File: config.mk
export PLATFORM = asap7
export DESIGN_NAME = fetch_requester_flat
export DESIGN_NICKNAME = d
export VERILOG_FILES = /design/src/rtl/p_hardisc.sv /design/src/rtl/fetch_requester_if.sv /design/src/rtl/fetch_credit.sv /design/src/rtl/seu_ff_rst.sv /design/src/rtl/fetch_requester.sv /design/src/flat_wrapper.sv
export SDC_FILE = /design/constraint.sdc
export NUM_CORES = 1
export LEC_CHECK = 0
export BUFFER_PORTS_ARGS = -buffer_cell BUFx3_ASAP7_75t_R
export CAP_MARGIN = 20
export CORE_MARGIN = 1
export CORE_UTILIZATION = 51
export CORNER = BC
export DETAILED_ROUTE_END_ITERATION = 10
export GPL_TIMING_DRIVEN = 0
export PLACE_DENSITY = 0.85
export SETUP_SLACK_MARGIN = 40.0
export SLEW_MARGIN = 20
export SYNTH_ARGS = -nofsm -noshare
export SYNTH_HDL_FRONTEND = slang
export SYNTH_SLANG_ARGS = --single-unit
File: constraint.sdc
# times in ps, capacitances in fF
create_clock -name s_clk_i -period 450 [get_ports s_clk_i]
set_clock_uncertainty 10 [all_clocks]
set_input_delay 22.5 -clock s_clk_i [delete_from_list [all_inputs] [get_ports s_clk_i]]
set_output_delay 22.5 -clock s_clk_i [all_outputs]
set_load 1 [all_outputs]
File: src/rtl/p_hardisc.sv
// Shared project definitions for the fetch path.
// Holds the fetch-buffer entry layout (width, bit-field positions), the entry
// status codes, the outstanding/discard counter width and the requester FSM
// state type.
package p_hardisc;

    // Fetch-buffer entry: [31:0] data, [32] compressed flag,
    // [35:33] fetch status, [37:36] prediction bits.
    localparam int unsigned IFB_WIDTH    = 38;
    localparam int unsigned IFB_DATA_LSB = 0;
    localparam int unsigned IFB_DATA_MSB = 31;
    localparam int unsigned IFB_RVC_BIT  = 32;
    localparam int unsigned IFB_INFO_LSB = 33;
    localparam int unsigned IFB_INFO_MSB = 35;
    localparam int unsigned IFB_PRED_LSB = 36;
    localparam int unsigned IFB_PRED_MSB = 37;

    localparam logic [2:0] FETCH_VALID = 3'b001;
    localparam logic [2:0] FETCH_BSERR = 3'b010;

    // Wide enough for MAX_OUT up to 3.
    localparam int unsigned CNT_W = 2;

    typedef enum logic {
        StIdle  = 1'b0,
        StFetch = 1'b1
    } fetch_state_t;

endpackage

File: src/rtl/fetch_requester_if.sv
// Instruction bus between the fetch requester (master) and memory (slave).
//   req/addr       : address phase, addr held until gnt
//   gnt            : address accepted this cycle
//   rvalid/rdata   : response phase, one response per granted request, in order
//   rerr           : bus error on this response
//   rchecksum      : SECDED checksum of rdata
interface fetch_requester_if;
    logic        req;
    logic [31:0] addr;
    logic        gnt;
    logic        rvalid;
    logic [31:0] rdata;
    logic        rerr;
    logic [6:0]  rchecksum;

    modport master (
        output req, addr,
        input  gnt, rvalid, rdata, rerr, rchecksum
    );

    modport slave (
        input  req, addr,
        output gnt, rvalid, rdata, rerr, rchecksum
    );
endinterface

File: src/rtl/fetch_credit.sv
// Free fetch-buffer slots not yet claimed by in-flight requests.
//   s_occupied_i    : per-entry occupancy of the fetch buffer
//   s_outstanding_i : bus requests granted but not yet answered
//   s_credit_o      : IFB_SIZE - popcount(occupied) - outstanding (signed)
module fetch_credit
    import p_hardisc::*;
#(
    parameter int unsigned IFB_SIZE = 2
) (
    input  logic [IFB_SIZE-1:0] s_occupied_i,
    input  logic [CNT_W-1:0]    s_outstanding_i,
    output logic signed [3:0]   s_credit_o
);
    logic [2:0] popcount;

    always_comb begin
        popcount = '0;
        for (int i = 0; i < int'(IFB_SIZE); i++) begin
            popcount = popcount + 3'(s_occupied_i[i]);
        end
    end

    // Can go negative when the buffer reports more entries than expected.
    assign s_credit_o = $signed(4'(IFB_SIZE)) - $signed({1'b0, popcount})
                      - $signed(4'(s_outstanding_i));
endmodule

File: src/rtl/seu_ff_rst.sv
// Register wrapper with asynchronous active-high reset, used for all
// architectural state so it can later be swapped for a hardened cell.
//   s_c_i : clock        s_r_i : async reset (active high)
//   s_d_i : next value   s_q_o : registered value (RSTVAL while in reset)
module seu_ff_rst #(
    parameter int unsigned   W      = 1,
    parameter logic [W-1:0]  RSTVAL = '0
) (
    input  logic         s_c_i,
    input  logic         s_r_i,
    input  logic [W-1:0] s_d_i,
    output logic [W-1:0] s_q_o
);
    always_ff @(posedge s_c_i or posedge s_r_i) begin
        if (s_r_i) begin
            s_q_o <= RSTVAL;
        end else begin
            s_q_o <= s_d_i;
        end
    end
endmodule

File: src/rtl/fetch_requester.sv
// Instruction fetch requester: issues word-aligned fetches on the bus while
// the fetch buffer has room, pushes responses straight into the buffer and
// drops responses belonging to requests issued before a redirect.
//   s_clk_i, s_reset_i : clock, async active-high reset
//   s_start_i          : leave IDLE, start fetching at the current address
//   s_flush_i/_addr_i  : redirect to a new address
//   bus                : instruction bus (master side)
//   s_push_o/data/chk  : fetch-buffer write port (zero latency from response)
//   s_occupied_i       : fetch-buffer occupancy
module fetch_requester
    import p_hardisc::*;
#(
    parameter int unsigned IFB_SIZE  = 2,
    parameter int unsigned MAX_OUT   = 2,
    parameter logic [31:0] BOOT_ADDR = 32'h0000_0000
) (
    input  logic                 s_clk_i,
    input  logic                 s_reset_i,
    input  logic                 s_start_i,
    input  logic                 s_flush_i,
    input  logic [31:0]          s_flush_addr_i,
    fetch_requester_if.master    bus,
    output logic                 s_push_o,
    output logic [IFB_WIDTH-1:0] s_data_o,
    output logic [6:0]           s_checksum_o,
    input  logic [IFB_SIZE-1:0]  s_occupied_i
);
    fetch_state_t      state_q, state_d;
    logic              state_raw;
    logic [31:0]       addr_q, addr_d;
    logic [CNT_W-1:0]  out_q, out_d;
    logic [CNT_W-1:0]  disc_q, disc_d;
    logic signed [3:0] credit;
    logic [31:0]       flush_addr;
    logic              grant;
    logic              resp;
    logic              drop;

    fetch_credit #(.IFB_SIZE(IFB_SIZE)) u_credit (
        .s_occupied_i    (s_occupied_i),
        .s_outstanding_i (out_q),
        .s_credit_o      (credit)
    );

    seu_ff_rst #(.W(1), .RSTVAL(1'b0)) u_state_ff (
        .s_c_i (s_clk_i), .s_r_i (s_reset_i), .s_d_i (state_d), .s_q_o (state_raw)
    );
    seu_ff_rst #(.W(32), .RSTVAL(BOOT_ADDR)) u_addr_ff (
        .s_c_i (s_clk_i), .s_r_i (s_reset_i), .s_d_i (addr_d), .s_q_o (addr_q)
    );
    seu_ff_rst #(.W(CNT_W), .RSTVAL('0)) u_out_ff (
        .s_c_i (s_clk_i), .s_r_i (s_reset_i), .s_d_i (out_d), .s_q_o (out_q)
    );
    seu_ff_rst #(.W(CNT_W), .RSTVAL('0)) u_disc_ff (
        .s_c_i (s_clk_i), .s_r_i (s_reset_i), .s_d_i (disc_d), .s_q_o (disc_q)
    );

    assign state_q    = fetch_state_t'(state_raw);
    assign flush_addr = s_flush_addr_i & 32'hFFFF_FFFC;
    assign bus.addr   = addr_q;

    // A response with nothing outstanding is stray (e.g. from before reset).
    assign resp  = bus.rvalid && (out_q != '0);
    assign grant = bus.req && bus.gnt;
    // A response in the redirect cycle is already stale.
    assign drop  = s_flush_i || (disc_q != '0);

    always_comb begin
        state_d      = state_q;
        addr_d       = addr_q;
        out_d        = out_q;
        disc_d       = disc_q;
        bus.req      = 1'b0;
        s_push_o     = 1'b0;
        s_data_o     = '0;
        s_checksum_o = '0;

        if (state_q == StIdle && s_start_i) begin
            state_d = StFetch;
        end

        if (state_q == StFetch && credit > 0 && out_q < CNT_W'(MAX_OUT) && !s_flush_i) begin
            bus.req = 1'b1;
        end

        out_d = out_q + CNT_W'(grant) - CNT_W'(resp);

        if (s_flush_i) begin
            addr_d = flush_addr;
            disc_d = out_q - CNT_W'(resp);
        end else begin
            if (grant) begin
                addr_d = addr_q + 32'd4;
            end
            if (resp && disc_q != '0) begin
                disc_d = disc_q - CNT_W'(1);
            end
        end

        if (resp && !drop) begin
            s_push_o                           = 1'b1;
            s_data_o[IFB_RVC_BIT]              = 1'b0;
            s_data_o[IFB_PRED_MSB:IFB_PRED_LSB] = 2'b00;
            if (bus.rerr) begin
                s_data_o[IFB_INFO_MSB:IFB_INFO_LSB] = FETCH_BSERR;
            end else begin
                s_data_o[IFB_DATA_MSB:IFB_DATA_LSB] = bus.rdata;
                s_data_o[IFB_INFO_MSB:IFB_INFO_LSB] = FETCH_VALID;
                s_checksum_o                        = bus.rchecksum;
            end
        end
    end

    stray_response: assert property (@(posedge s_clk_i) disable iff (s_reset_i)
        !(bus.rvalid && out_q == '0));
endmodule

File: src/flat_wrapper.sv
// flat-port wrapper written by rule: the top's interface ports become plain ports
module fetch_requester_flat import p_hardisc::*;
#(
    parameter int unsigned IFB_SIZE  = 2,
    parameter int unsigned MAX_OUT   = 2,
    parameter logic [31:0] BOOT_ADDR = 32'h0000_0000
)
  (s_clk_i, s_reset_i, s_start_i, s_flush_i, s_flush_addr_i, s_push_o, s_data_o, s_checksum_o, s_occupied_i, bus_req, bus_addr, bus_gnt, bus_rvalid, bus_rdata, bus_rerr, bus_rchecksum);
  fetch_requester_if bus_i ();
  input  logic s_clk_i;
  input  logic s_reset_i;
  input  logic s_start_i;
  input  logic s_flush_i;
  input  logic [31:0] s_flush_addr_i;
  output logic s_push_o;
  output logic [IFB_WIDTH-1:0] s_data_o;
  output logic [6:0] s_checksum_o;
  input  logic [IFB_SIZE-1:0] s_occupied_i;
  output wire logic [$bits(bus_i.req)-1:0] bus_req;
  output wire logic [$bits(bus_i.addr)-1:0] bus_addr;
  input wire logic [$bits(bus_i.gnt)-1:0] bus_gnt;
  input wire logic [$bits(bus_i.rvalid)-1:0] bus_rvalid;
  input wire logic [$bits(bus_i.rdata)-1:0] bus_rdata;
  input wire logic [$bits(bus_i.rerr)-1:0] bus_rerr;
  input wire logic [$bits(bus_i.rchecksum)-1:0] bus_rchecksum;
  assign bus_req = bus_i.req;
  assign bus_addr = bus_i.addr;
  assign bus_i.gnt = bus_gnt;
  assign bus_i.rvalid = bus_rvalid;
  assign bus_i.rdata = bus_rdata;
  assign bus_i.rerr = bus_rerr;
  assign bus_i.rchecksum = bus_rchecksum;
  fetch_requester #(.IFB_SIZE(IFB_SIZE), .MAX_OUT(MAX_OUT), .BOOT_ADDR(BOOT_ADDR)) u_core (.s_clk_i(s_clk_i), .s_reset_i(s_reset_i), .s_start_i(s_start_i), .s_flush_i(s_flush_i), .s_flush_addr_i(s_flush_addr_i), .bus(bus_i), .s_push_o(s_push_o), .s_data_o(s_data_o), .s_checksum_o(s_checksum_o), .s_occupied_i(s_occupied_i));
endmodule
==> impl_metrics.yaml, run 1 <==
cts:
  cts_setup_buffers: 0
  numCtsBuffers: 5
  cts.sink_count: 35
  postCtsResizedCells: 0
  clk_pin_slew_ps: 25
  clk_latency_ps: 39
  cts_tree: "done"
  cts_buffer_depth: 2
  root_buffer: "BUFx2"
  htreeDepth: 2
final_layout:
  stdcell_area_sq_um: 58.4
  multi_input_area_sq_um: 20.9
  finalNetCount: 637
  diodes: 0
  fillCellCount: 397
  area_delta_synth_final_pct: 51.8
  drive_gt1_share_pct: 46.2
  regArea_sq_um: 13.3
sta:
  timing.slew.headroom_pct: 31.2
  fmax_mhz: 4040
  final.setup.tns_ps: 0
  setup_violations: 0
  period_share_pct: 55.0
  final_hold_viol_count: 0
  worstMarginPinSlew_ps: 220
  fin_crit_ps: 248
  slew_viol_final: 0
  rsz0062_at_grt: "no"
grt:
  grt_max_degree: 36
  grt_pass1_vias: 3857
  globalRouteOverflowTotal: 0
  grtUsageTotal_pct: 12.6
  grt_pass1_wl_mm: 1.85
logic_synthesis:
  ys_seq_elements: 35
  syn_avg_cell_area_sq_um: 0.119
  yosys_warnings: 1
  synth.cell_area_sq_um: 38.5
  synth_cell_type_count: 27
  syn_inst: 322
  seq_area_frac_synth_pct: 34.5
pwr:
  p_leak_uw: 0.0326
  p_clk_share_pct: 15.1
  p_per_area_nw_per_um2: 6200
  intPower_uw: 225
  pwr-share-seq_pct: 38.5
  combPwrFrac_pct: 46.3
  power.switching_uw: 137
  p_sw_share_pct: 38.0
  ir_worst_vdd_uv: 1890
hold_path:
  hold_class: "primary input to flop"
  worstHoldPathCells: 3
die:
  core_sq_um: 72.3
  num_rows: 31
  start_util_pct: 53.2
  io_pins: 159
  die-area_sq_um: 114
  die_h_um: 10.7
  dieWidth_um: 10.7
worst_setup_path:
  arrival_ps: 264
  reg2reg_depth: 6
  crit_type: "flop to flop"
  critical_path.max_fanout: 8
  critPathLaunchType: "flop"
  endpoint_kind: "flop"
  ff2ff_setup_slack_ps: 202
  cp.required_ps: 466
routing:
  vias: 4235
  drt_wl_total_mm: 1.22
  drc: 0
  wl_per_cell_um: 1.97
  drtIter0Drc: 90
  dr.pass1.iters: 4
  vias_per_cell: 6.85
  ant_nets: 0
placement:
  io_buffers: 149
  gp_congestion: 0.583
  placed_area_sq_um: 55.0
  dp_hpwl_um: 955
run_status:
  status: "complete, no violations"
flow_run:
  cap_violations: 0
==> logic make-up after synthesis <==
family | share of synthesized area [%]
flops | 34.5
xor+xnor | 1.67
compound gates | 19.8
buf+inv | 10.8
other cells | 0.227
fa+ha+maj | 0.341
simple gates | 32.6
==> area by class of cell <==
| type | count | share of cell area [%] |
|---|---|---|
| tap | 62 | 3.10 |
| tie | 41 | 3.07 |
| sequential | 35 | 22.7 |
| inverter | 47 | 3.52 |
| clock buffer | 5 | 0.624 |
| timing repair buffer | 189 | 27.3 |
| multi-input combinational | 210 | 35.9 |
| buffer | 28 | 3.62 |
| clock inverter | 1 | 0.150 |
==> per-stage QoR <==
step	utilization, %	worst slack (ps)	cells	total power, uW	hold WS (ps)
6_report	80.7	202	618	362	2.13
4_1_cts	80.5	203	616	361	0.0241
5_1_grt	80.7	197	618	373	1.12
3_3_place_gp	76.1	210	572	297	22.8
3_5_place_dp	76.1	207	572	300	22.5
2_1_floorplan	-	224	361	237	11.0
==> path summary, 6_finish.rpt <==
path / start / endpoint
max in group asynchronous: s_reset_i / u_core.u_addr_ff.s_q_o[2]
min in group asynchronous: s_reset_i / u_core.u_addr_ff.s_q_o[29]
hold / removal: s_flush_addr_i[22] / u_core.u_addr_ff.s_q_o[22]
setup / recovery: u_core.u_addr_ff.s_q_o[6] / u_core.u_addr_ff.s_q_o[27]
setup reg to reg: u_core.u_addr_ff.s_q_o[6] / u_core.u_addr_ff.s_q_o[27]
hold reg to reg: u_core.u_state_ff.s_q_o / u_core.u_state_ff.s_q_o
==> repair_timing <==
item,4_1_cts,5_1_grt
hold buffers,38,2
setup endpoints to repair,0,0
hold endpoints to repair,28,2
==> layout by cell type, fill, tap and decap left out, types with 6 or more instances in the layout <==
cell type    count
TIEHIx1         35
OR2x2            9
INVx1           47
OR3x1           18
BUFx2           72
BUFx3          149
TIELOx1          6
NAND2x1          7
AND2x2          12
OR4x1           16
DFFASRHQNx1     35
NOR2x1          16
AND4x1           7
AND3x1          43
AO21x1          30
AO221x1         13
AO32x1          10
==> Yosys cell counts <==
| library cell | number | area, sq um |
|---|---|---|
| BUFx2 | 27 | 1.97 |
| MAJx2 | 1 | 0.131 |
| AND3x1 | 43 | 3.76 |
| DFFASRHQNx1 | 35 | 13.3 |
| NOR3x1 | 2 | 0.321 |
| XNOR2x2 | 4 | 0.642 |
| AO32x1 | 10 | 1.17 |
| OR4x1 | 16 | 1.63 |
| NAND2x1 | 7 | 0.612 |
| TIELOx1 | 1 | 0.0437 |
| NOR2x1 | 16 | 1.40 |
| OR5x1 | 2 | 0.233 |
| AO21x1 | 30 | 2.62 |
| INVx1 | 47 | 2.06 |
| OAI21x1 | 4 | 0.467 |
| AO222x2 | 1 | 0.175 |
| BUFx6f | 1 | 0.146 |
| OR3x1 | 18 | 1.57 |
| AO22x1 | 4 | 0.525 |
| OA21x2 | 4 | 0.408 |
| AND5x1 | 4 | 0.467 |
| TIEHIx1 | 1 | 0.0437 |
| AND2x2 | 12 | 1.05 |
| OR2x2 | 9 | 0.787 |
| AND4x1 | 7 | 0.714 |
| AO221x1 | 13 | 1.90 |
| OA211x2 | 3 | 0.350 |
==> routing by layer <==
| layer | GRT usage, % | routed length [um] | up-vias | share of wire (%) |
|---|---|---|---|---|
| M5 | 3.98 | 66 | 0 | 5.4 |
| M3 | 26.6 | 597 | 415 | 49 |
| M2 | 26.7 | 391 | 2150 | 32 |
| M1 | - | - | 1568 | - |
| M6 | 0 | 0 | 0 | 0 |
| M7 | 0 | 0 | - | 0 |
| M4 | 4.11 | 165 | 102 | 14 |
==> flip-flops by register name (all words and copies together) (netlist names) <==
name	flops
u_core.u_addr_ff.s_q_o	30
u_core.u_disc_ff.s_q_o	2
u_core.u_out_ff.s_q_o	2
u_core.u_state_ff.s_q_o	1
==> critical path, stage by stage, from the launching register on <==
cell,delay (ps)
DFFASRHQNx1,54
OR3x1,41
OR5x1,35
BUFx2,22
NOR2x1,22
AND5x1,33
AO221x1,16
==> power by group through the flow <==
| stage | logic (uW) | registers, uW | clock network (uW) |
|---|---|---|---|
| final | 168 | 139 | 54.8 |
| after global routing | 174 | 140 | 58.2 |
| after CTS | 166 | 139 | 55.5 |
| after detailed placement | 158 | 142 | 0 |
| after global placement | 156 | 141 | 0 |
| after floorplan | 98.4 | 138 | 0 |
No activity file was read; power rests on OpenSTA's default activity.
==> run 2, diff against run 1 <==
--- a/config.mk
+++ b/config.mk
@@ -8,11 +8,11 @@
 export BUFFER_PORTS_ARGS = -buffer_cell BUFx3_ASAP7_75t_R
 export CAP_MARGIN = 20
 export CORE_MARGIN = 1
-export CORE_UTILIZATION = 51
+export CORE_UTILIZATION = 43
 export CORNER = BC
 export DETAILED_ROUTE_END_ITERATION = 10
 export GPL_TIMING_DRIVEN = 0
-export PLACE_DENSITY = 0.85
+export PLACE_DENSITY = 0.76
 export SETUP_SLACK_MARGIN = 40.0
 export SLEW_MARGIN = 20
 export SYNTH_ARGS = -nofsm -noshare
==> constraint.sdc (replaced) <==
# times in ps, capacitances in fF
create_clock -name s_clk_i -period 210 [get_ports s_clk_i]
set_clock_uncertainty 10 [all_clocks]
set_input_delay 10.5 -clock s_clk_i [delete_from_list [all_inputs] [get_ports s_clk_i]]
set_output_delay 10.5 -clock s_clk_i [all_outputs]
set_load 1 [all_outputs]
==> run 2 against run 1 <==
The run now ends with setup timing unresolved. Routed wire length up 21%. Cell count up 19%. Sequential power up 100%. Global-route usage up 0.21 points. First-iteration DRC count up 100%. Clock-buffer cell count up 1. Largest cell class is now buffers.
==> impl_metrics.yaml, run 2 (synthesis results as in run 1) <==
routing:
  vias: 4810
  vias_per_cell: 6.56
  drc: 0
  dr.pass1.iters: 4
  ant_nets: 0
  drt_wl_total_mm: 1.47
  wl_per_cell_um: 2.01
  drtIter0Drc: 180
placement:
  dpl_worst_slack_ps: -23.3
  io_buffers: 149
  dp_cells: 578
  gp_congestion: 0.566
  dp_hpwl_um: 950
pwr:
  p_per_area_nw_per_um2: 13700
  p_leak_uw: 0.0453
  ir_worst_vdd_uv: 3700
worst_setup_path:
  crit_type: "flop to flop"
  cp.required_ps: 227
  critical_path.max_fanout: 7
  critPathLaunchType: "flop"
  arrival_ps: 237
  endpoint_kind: "flop"
die:
  core_sq_um: 86.3
  start_util_pct: 44.6
  die_h_um: 11.5
  dieWidth_um: 11.5
  die-area_sq_um: 131
  io_pins: 159
  num_rows: 34
sta:
  fmax_mhz: 4550
  worstMarginPinSlew_ps: 43.6
  final_hold_viol_count: 0
  period_share_pct: 105
  fin_crit_ps: 220
  setup_violations: 37
  slew_viol_final: 0
  rsz0062_at_grt: "yes"
  fin_ws_ps: -9.78
  timing.slew.headroom_pct: 86.4
cts:
  cts_buffer_depth: 2
  cts_tree: "done"
  cts.sink_count: 35
  clk_latency_ps: 40
  clk_pin_slew_ps: 27
  root_buffer: "BUFx2"
  numCtsBuffers: 5
  htreeDepth: 2
final_layout:
  layout_common_cells: "193 x BUFx3, 104 x BUFx2, 43 x AND3x1, 42 x INVx1"
  diodes: 0
  largest_reg_flops: 30
  top_register: "u_core.u_addr_ff.s_q_o"
  finalNetCount: 744
  drive_gt1_share_pct: 57.1
  layout_commonest_cell: "BUFx3"
  largest_registers: "u_core.u_addr_ff.s_q_o: 30 flops, u_core.u_disc_ff.s_q_o: 2 flops, u_core.u_out_ff.s_q_o: 2 flops"
  instances_no_fill: 733
  area_delta_synth_final_pct: 83.0
run_status:
  violations: "setup timing"
  status: "complete, but fails checks"
grt:
  globalRouteOverflowTotal: 0
  grtUsageTotal_pct: 12.9
  grt_pass1_wl_mm: 2.21
  grt_pass1_vias: 4312
  grt_max_degree: 36
flow_run:
  cap_violations: 0
hold_path:
  hold_class: "primary input to flop"
[run 2: metal layers]
layer  GRT usage [%]  routed length [um]  share of wire, %  vias up
M6                 0                   0                 0        0
M2              29.0                 471                32     2427
M7                 0                   0                 0        -
M3              25.4                 717                49      496
M1                 -                   -                 -     1785
M5              4.57                  81               5.5        0
M4              3.91                 201                14      102
[run 2: where the power goes]
group | leakage, uW | total [uW] | internal [uW] | switching [uW]
sequential | 0.00405 | 283 | 249 | 34.6
combinational | 0.0406 | 517 | 301 | 216
clock | 0.000576 | 167 | 71.3 | 95.9
total | 0.0453 | 968 | 621 | 347
[run 2: final timing paths]
check                                             endpoint  cells past startpoint  slack (ps)                      start
max in group asynchronous       u_core.u_addr_ff.s_q_o[23]                      6         152                  s_reset_i
min in group asynchronous       u_core.u_addr_ff.s_q_o[19]                      6          13                  s_reset_i
worst min register to register     u_core.u_state_ff.s_q_o                      1          31    u_core.u_state_ff.s_q_o
worst min-delay path            u_core.u_addr_ff.s_q_o[25]                      4           1         s_flush_addr_i[25]
worst max register to register  u_core.u_addr_ff.s_q_o[28]                      6         -10  u_core.u_addr_ff.s_q_o[9]
worst max-delay path            u_core.u_addr_ff.s_q_o[28]                      6         -10  u_core.u_addr_ff.s_q_o[9]
[run 2: final cells by class]
type | count | area [sq um]
repair buffers | 295 | 25.9
multi-input cells | 211 | 21.7
fillers | 408 | 15.9
flip-flops and latches | 35 | 13.3
plain buffers | 28 | 2.92
inverters | 47 | 2.13
well taps | 68 | 1.98
tie cells | 41 | 1.79
clock buffers | 6 | 0.598
clock inverters | 2 | 0.175
[run 2: what timing repair did]
item / CTS / global route
pin swaps: 42 / 63
setup buffers: 42 / 11
gates cloned: 10 / 0
endpoints found under the hold margin: 34 / 36
gates resized for setup: 42 / 9
hold buffers: 77 / 5
setup endpoints to repair: 75 / 76
[run 2: worst max-delay path: stages (launching register included)]
cell	delay (ps)
DFFASRHQNx1	50
OR4x1	32
OR5x1	36
BUFx6f	17
NOR2x2	13
AND5x1	31
AO221x1	16
[run 2: metrics by stage]
step | setup TNS (ps) | instance area [sq um] | util, % | power, uW | hold WS, ps
finish | -111 | 70.4 | 81.6 | 968 | 1.20
detailed placement | -212 | 55.8 | 64.7 | 652 | 11.0
global route | -279 | 70.4 | 81.6 | 995 | 0.616
global placement | -190 | 55.8 | 64.7 | 648 | 10.9
floorplan | -51.5 | 40.8 | - | 517 | -1.02
CTS | -21.5 | 68.2 | 79.1 | 936 | 0.300
==> run 3, diff against run 2 <==
--- a/config.mk
+++ b/config.mk
@@ -8,13 +8,15 @@
 export BUFFER_PORTS_ARGS = -buffer_cell BUFx3_ASAP7_75t_R
 export CAP_MARGIN = 20
 export CORE_MARGIN = 1
-export CORE_UTILIZATION = 43
+export CORE_UTILIZATION = 44
 export CORNER = BC
 export DETAILED_ROUTE_END_ITERATION = 10
 export GPL_TIMING_DRIVEN = 0
-export PLACE_DENSITY = 0.76
+export PLACE_DENSITY = 0.75
 export SETUP_SLACK_MARGIN = 40.0
 export SLEW_MARGIN = 20
 export SYNTH_ARGS = -nofsm -noshare
 export SYNTH_HDL_FRONTEND = slang
+export SYNTH_HIERARCHICAL = 1
+export SYNTH_MINIMUM_KEEP_SIZE = 0
 export SYNTH_SLANG_ARGS = --single-unit
==> run 3 against run 2 <==
The run still ends with setup timing unresolved. Global-route usage fell by 2.2 points. Synthesized cell count rose by 9.3%. Flip-flop and latch count rose by 2. Non-clock buffer count fell by 54. Register-to-register slack got worse by 51 ps. Die area rose by 9.3%. Core utilization fell by 7.4 points. Via count fell by 7.0%. Area after synthesis rose by 14%. Worst hold slack improved by 0.25 ps. Power rose by 1.1%. Critical path type unchanged. Largest cell class is now multi-input gates. Largest power group unchanged. Highest routed layer unchanged.
==> impl_metrics.yaml, run 3 <==
final_layout:
  diodes: 0
  multi_input_area_sq_um: 25.8
  finalNetCount: 722
  drive_gt1_share_pct: 63.7
  regArea_sq_um: 14.0
  largest_registers: "u_core/u_addr_ff/s_q_o: 32 flops, u_core/u_disc_ff/s_q_o: 2 flops, u_core/u_out_ff/s_q_o: 2 flops"
  fillCellCount: 503
  instances_no_fill: 714
  layout_common_cells: "166 x BUFx3, 94 x BUFx2, 62 x AND3x1, 42 x INVx3"
  top_register: "u_core/u_addr_ff/s_q_o"
  largest_reg_flops: 32
  area_delta_synth_final_pct: 63.5
  layout_commonest_cell: "BUFx3"
hold_path:
  worstHoldPathCells: 5
  hold_class: "primary input to flop"
  worstHoldStart: "s_flush_addr_i[24]"
  min_to: "u_core/u_addr_ff/s_q_o[24]"
logic_synthesis:
  seq_area_frac_synth_pct: 32.0
  synth_top_cells_by_area: "DFFASRHQNx1 32%, AND3x1 13%, XOR2x2 7.7%"
  ys_seq_elements: 37
  yosysMostFrequentCell: "AND3x1"
  synth_top_area_share_pct: 32.0
  async_flop_share_pct: 100
  syn_inst: 352
  synth_flop_cell: "DFFASRHQNx1"
  yosysTopAreaCell: "DFFASRHQNx1"
  synth.cell_area_sq_um: 43.8
  syn_avg_cell_area_sq_um: 0.124
  synth_cell_type_count: 32
  yosys_warnings: 38
  synth_commonest_cells: "65 x AND3x1, 41 x INVx3, 37 x DFFASRHQNx1, 35 x AND2x2, 29 x AO21x1"
pwr:
  p_per_area_nw_per_um2: 13700
  p_leak_uw: 0.0457
  ir_worst_vdd_uv: 4880
routing:
  vias_per_cell: 6.26
  drt_wl_total_mm: 1.29
  drc: 0
  ant_nets: 0
  wl_per_cell_um: 1.80
  vias: 4472
  drtIter0Drc: 104
  dr.pass1.iters: 3
cts:
  cts_buffer_depth: 2
  clk_latency_ps: 42
  clk_pin_slew_ps: 32
  htreeDepth: 2
  cts.sink_count: 37
  cts_tree: "done"
  root_buffer: "BUFx2"
  numCtsBuffers: 5
worst_setup_path:
  reg2reg_to: "u_core/u_addr_ff/s_q_o[12]"
  ff2ff_setup_slack_ps: -61
  endpoint_kind: "flop"
  r2r_start: "u_core/u_out_ff/s_q_o[0]"
  crit_type: "flop to flop"
  critPathLaunchType: "flop"
  critical_path.max_fanout: 8
  cp.required_ps: 228
  arrival_ps: 289
  reg2reg_depth: 10
run_status:
  status: "complete, but fails checks"
  violations: "setup timing"
sta:
  timing.slew.headroom_pct: 75.3
  setup_violations: 75
  fin_crit_ps: 271
  worstMarginPinSlew_ps: 79.0
  final_hold_viol_count: 0
  final.setup.tns_ps: -3199
  fin_ws_ps: -60.8
  slew_viol_final: 0
  period_share_pct: 129
  fmax_mhz: 3690
  rsz0062_at_grt: "yes"
die:
  die-area_sq_um: 143
  io_pins: 159
  dieWidth_um: 12.0
  start_util_pct: 45.4
  core_sq_um: 96.6
  num_rows: 36
  die_h_um: 12.0
grt:
  grt_pass1_vias: 4298
  grt_max_degree: 33
  grtUsageTotal_pct: 10.7
  globalRouteOverflowTotal: 0
  grt_pass1_wl_mm: 2.07
placement:
  dp_hpwl_um: 947
  gp_congestion: 0.558
  io_buffers: 152
  dp_cells: 612
flow_run:
  cap_violations: 0
==> run 3: metal layers <==
| layer | wire, um | up-vias | global-route usage [%] |
|---|---|---|---|
| M4 | 119 | 82 | 2.34 |
| M3 | 635 | 319 | 22.0 |
| M6 | 0 | 0 | 0 |
| M7 | 0 | - | 0 |
| M2 | 471 | 2363 | 24.1 |
| M5 | 62 | 0 | 3.59 |
| M1 | - | 1708 | - |
==> run 3: cell type report <==
cell class              count  area share [%]
clock buffers               6           0.834
repair buffers            245            29.1
clock inverters             2           0.549
flip-flops and latches     37            19.6
multi-input cells         229            36.1
well taps                  72            2.93
tie cells                  41            2.50
inverters                  58            5.21
plain buffers              24            3.24
==> run 3: through the flow <==
stage / util, % / hold WS (ps) / power (uW) / setup WS [ps] / cell area, sq um
CTS: 73.4 / 1.24 / 962 / -59.0 / 70.9
finish: 74.2 / 1.45 / 978 / -60.8 / 71.6
global route: 74.2 / 0.395 / 1010 / -67.4 / 71.6
detailed placement: 64.4 / 3.93 / 715 / -70.3 / 62.2
floorplan: - / -14.0 / 581 / -56.3 / 46.8
global placement: 64.4 / 3.62 / 709 / -67.2 / 62.2
==> run 3: logic make-up after synthesis <==
group           count (synthesis)  share of synthesized area [%]
other cells                     5                          0.499
flops                          37                           32.0
fa+ha+maj                       1                          0.466
xor+xnor                       25                           9.22
compound gates                 44                           10.8
simple gates                  158                           34.5
buf+inv                        82                           12.5
==> run 3: what timing repair did <==
item | 4_1_cts | 5_1_grt
setup endpoints to repair | 75 | 76
pin swaps | 9 | 6
cloned | 6 | 0
hold endpoints to repair | 71 | 1
hold buffers | 71 | 1
setup buffers | 11 | 5
resized for setup | 25 | 4
==> run 3: worst max path at each step <==
stage                             startpoint                          to  slack, ps
finish              u_core/u_out_ff/s_q_o[0]  u_core/u_addr_ff/s_q_o[12]        -61
global route        u_core/u_out_ff/s_q_o[0]  u_core/u_addr_ff/s_q_o[12]        -67
CTS                 u_core/u_out_ff/s_q_o[0]  u_core/u_addr_ff/s_q_o[12]        -59
detailed placement  u_core/u_out_ff/s_q_o[0]  u_core/u_addr_ff/s_q_o[20]        -70
global placement    u_core/u_out_ff/s_q_o[0]  u_core/u_addr_ff/s_q_o[14]        -67
floorplan           u_core/u_out_ff/s_q_o[0]  u_core/u_addr_ff/s_q_o[20]        -56
==> run 3: worst max-delay path: stages, from the launching register on <==
cell and delay (ps):
DFFASRHQNx1 49, INVx3 10, NOR2x2 10, FAx1 33, INVx1 13, OA31x2 25, AND5x2 29, BUFx6f 17
AND4x1 22, XOR2x2 25, AO21x1 13
==> run 3: power breakdown <==
part           switching [uW]  internal [uW]  total, uW
clock network             103           72.3        175
registers                24.6            250        274
logic                     233            296        529
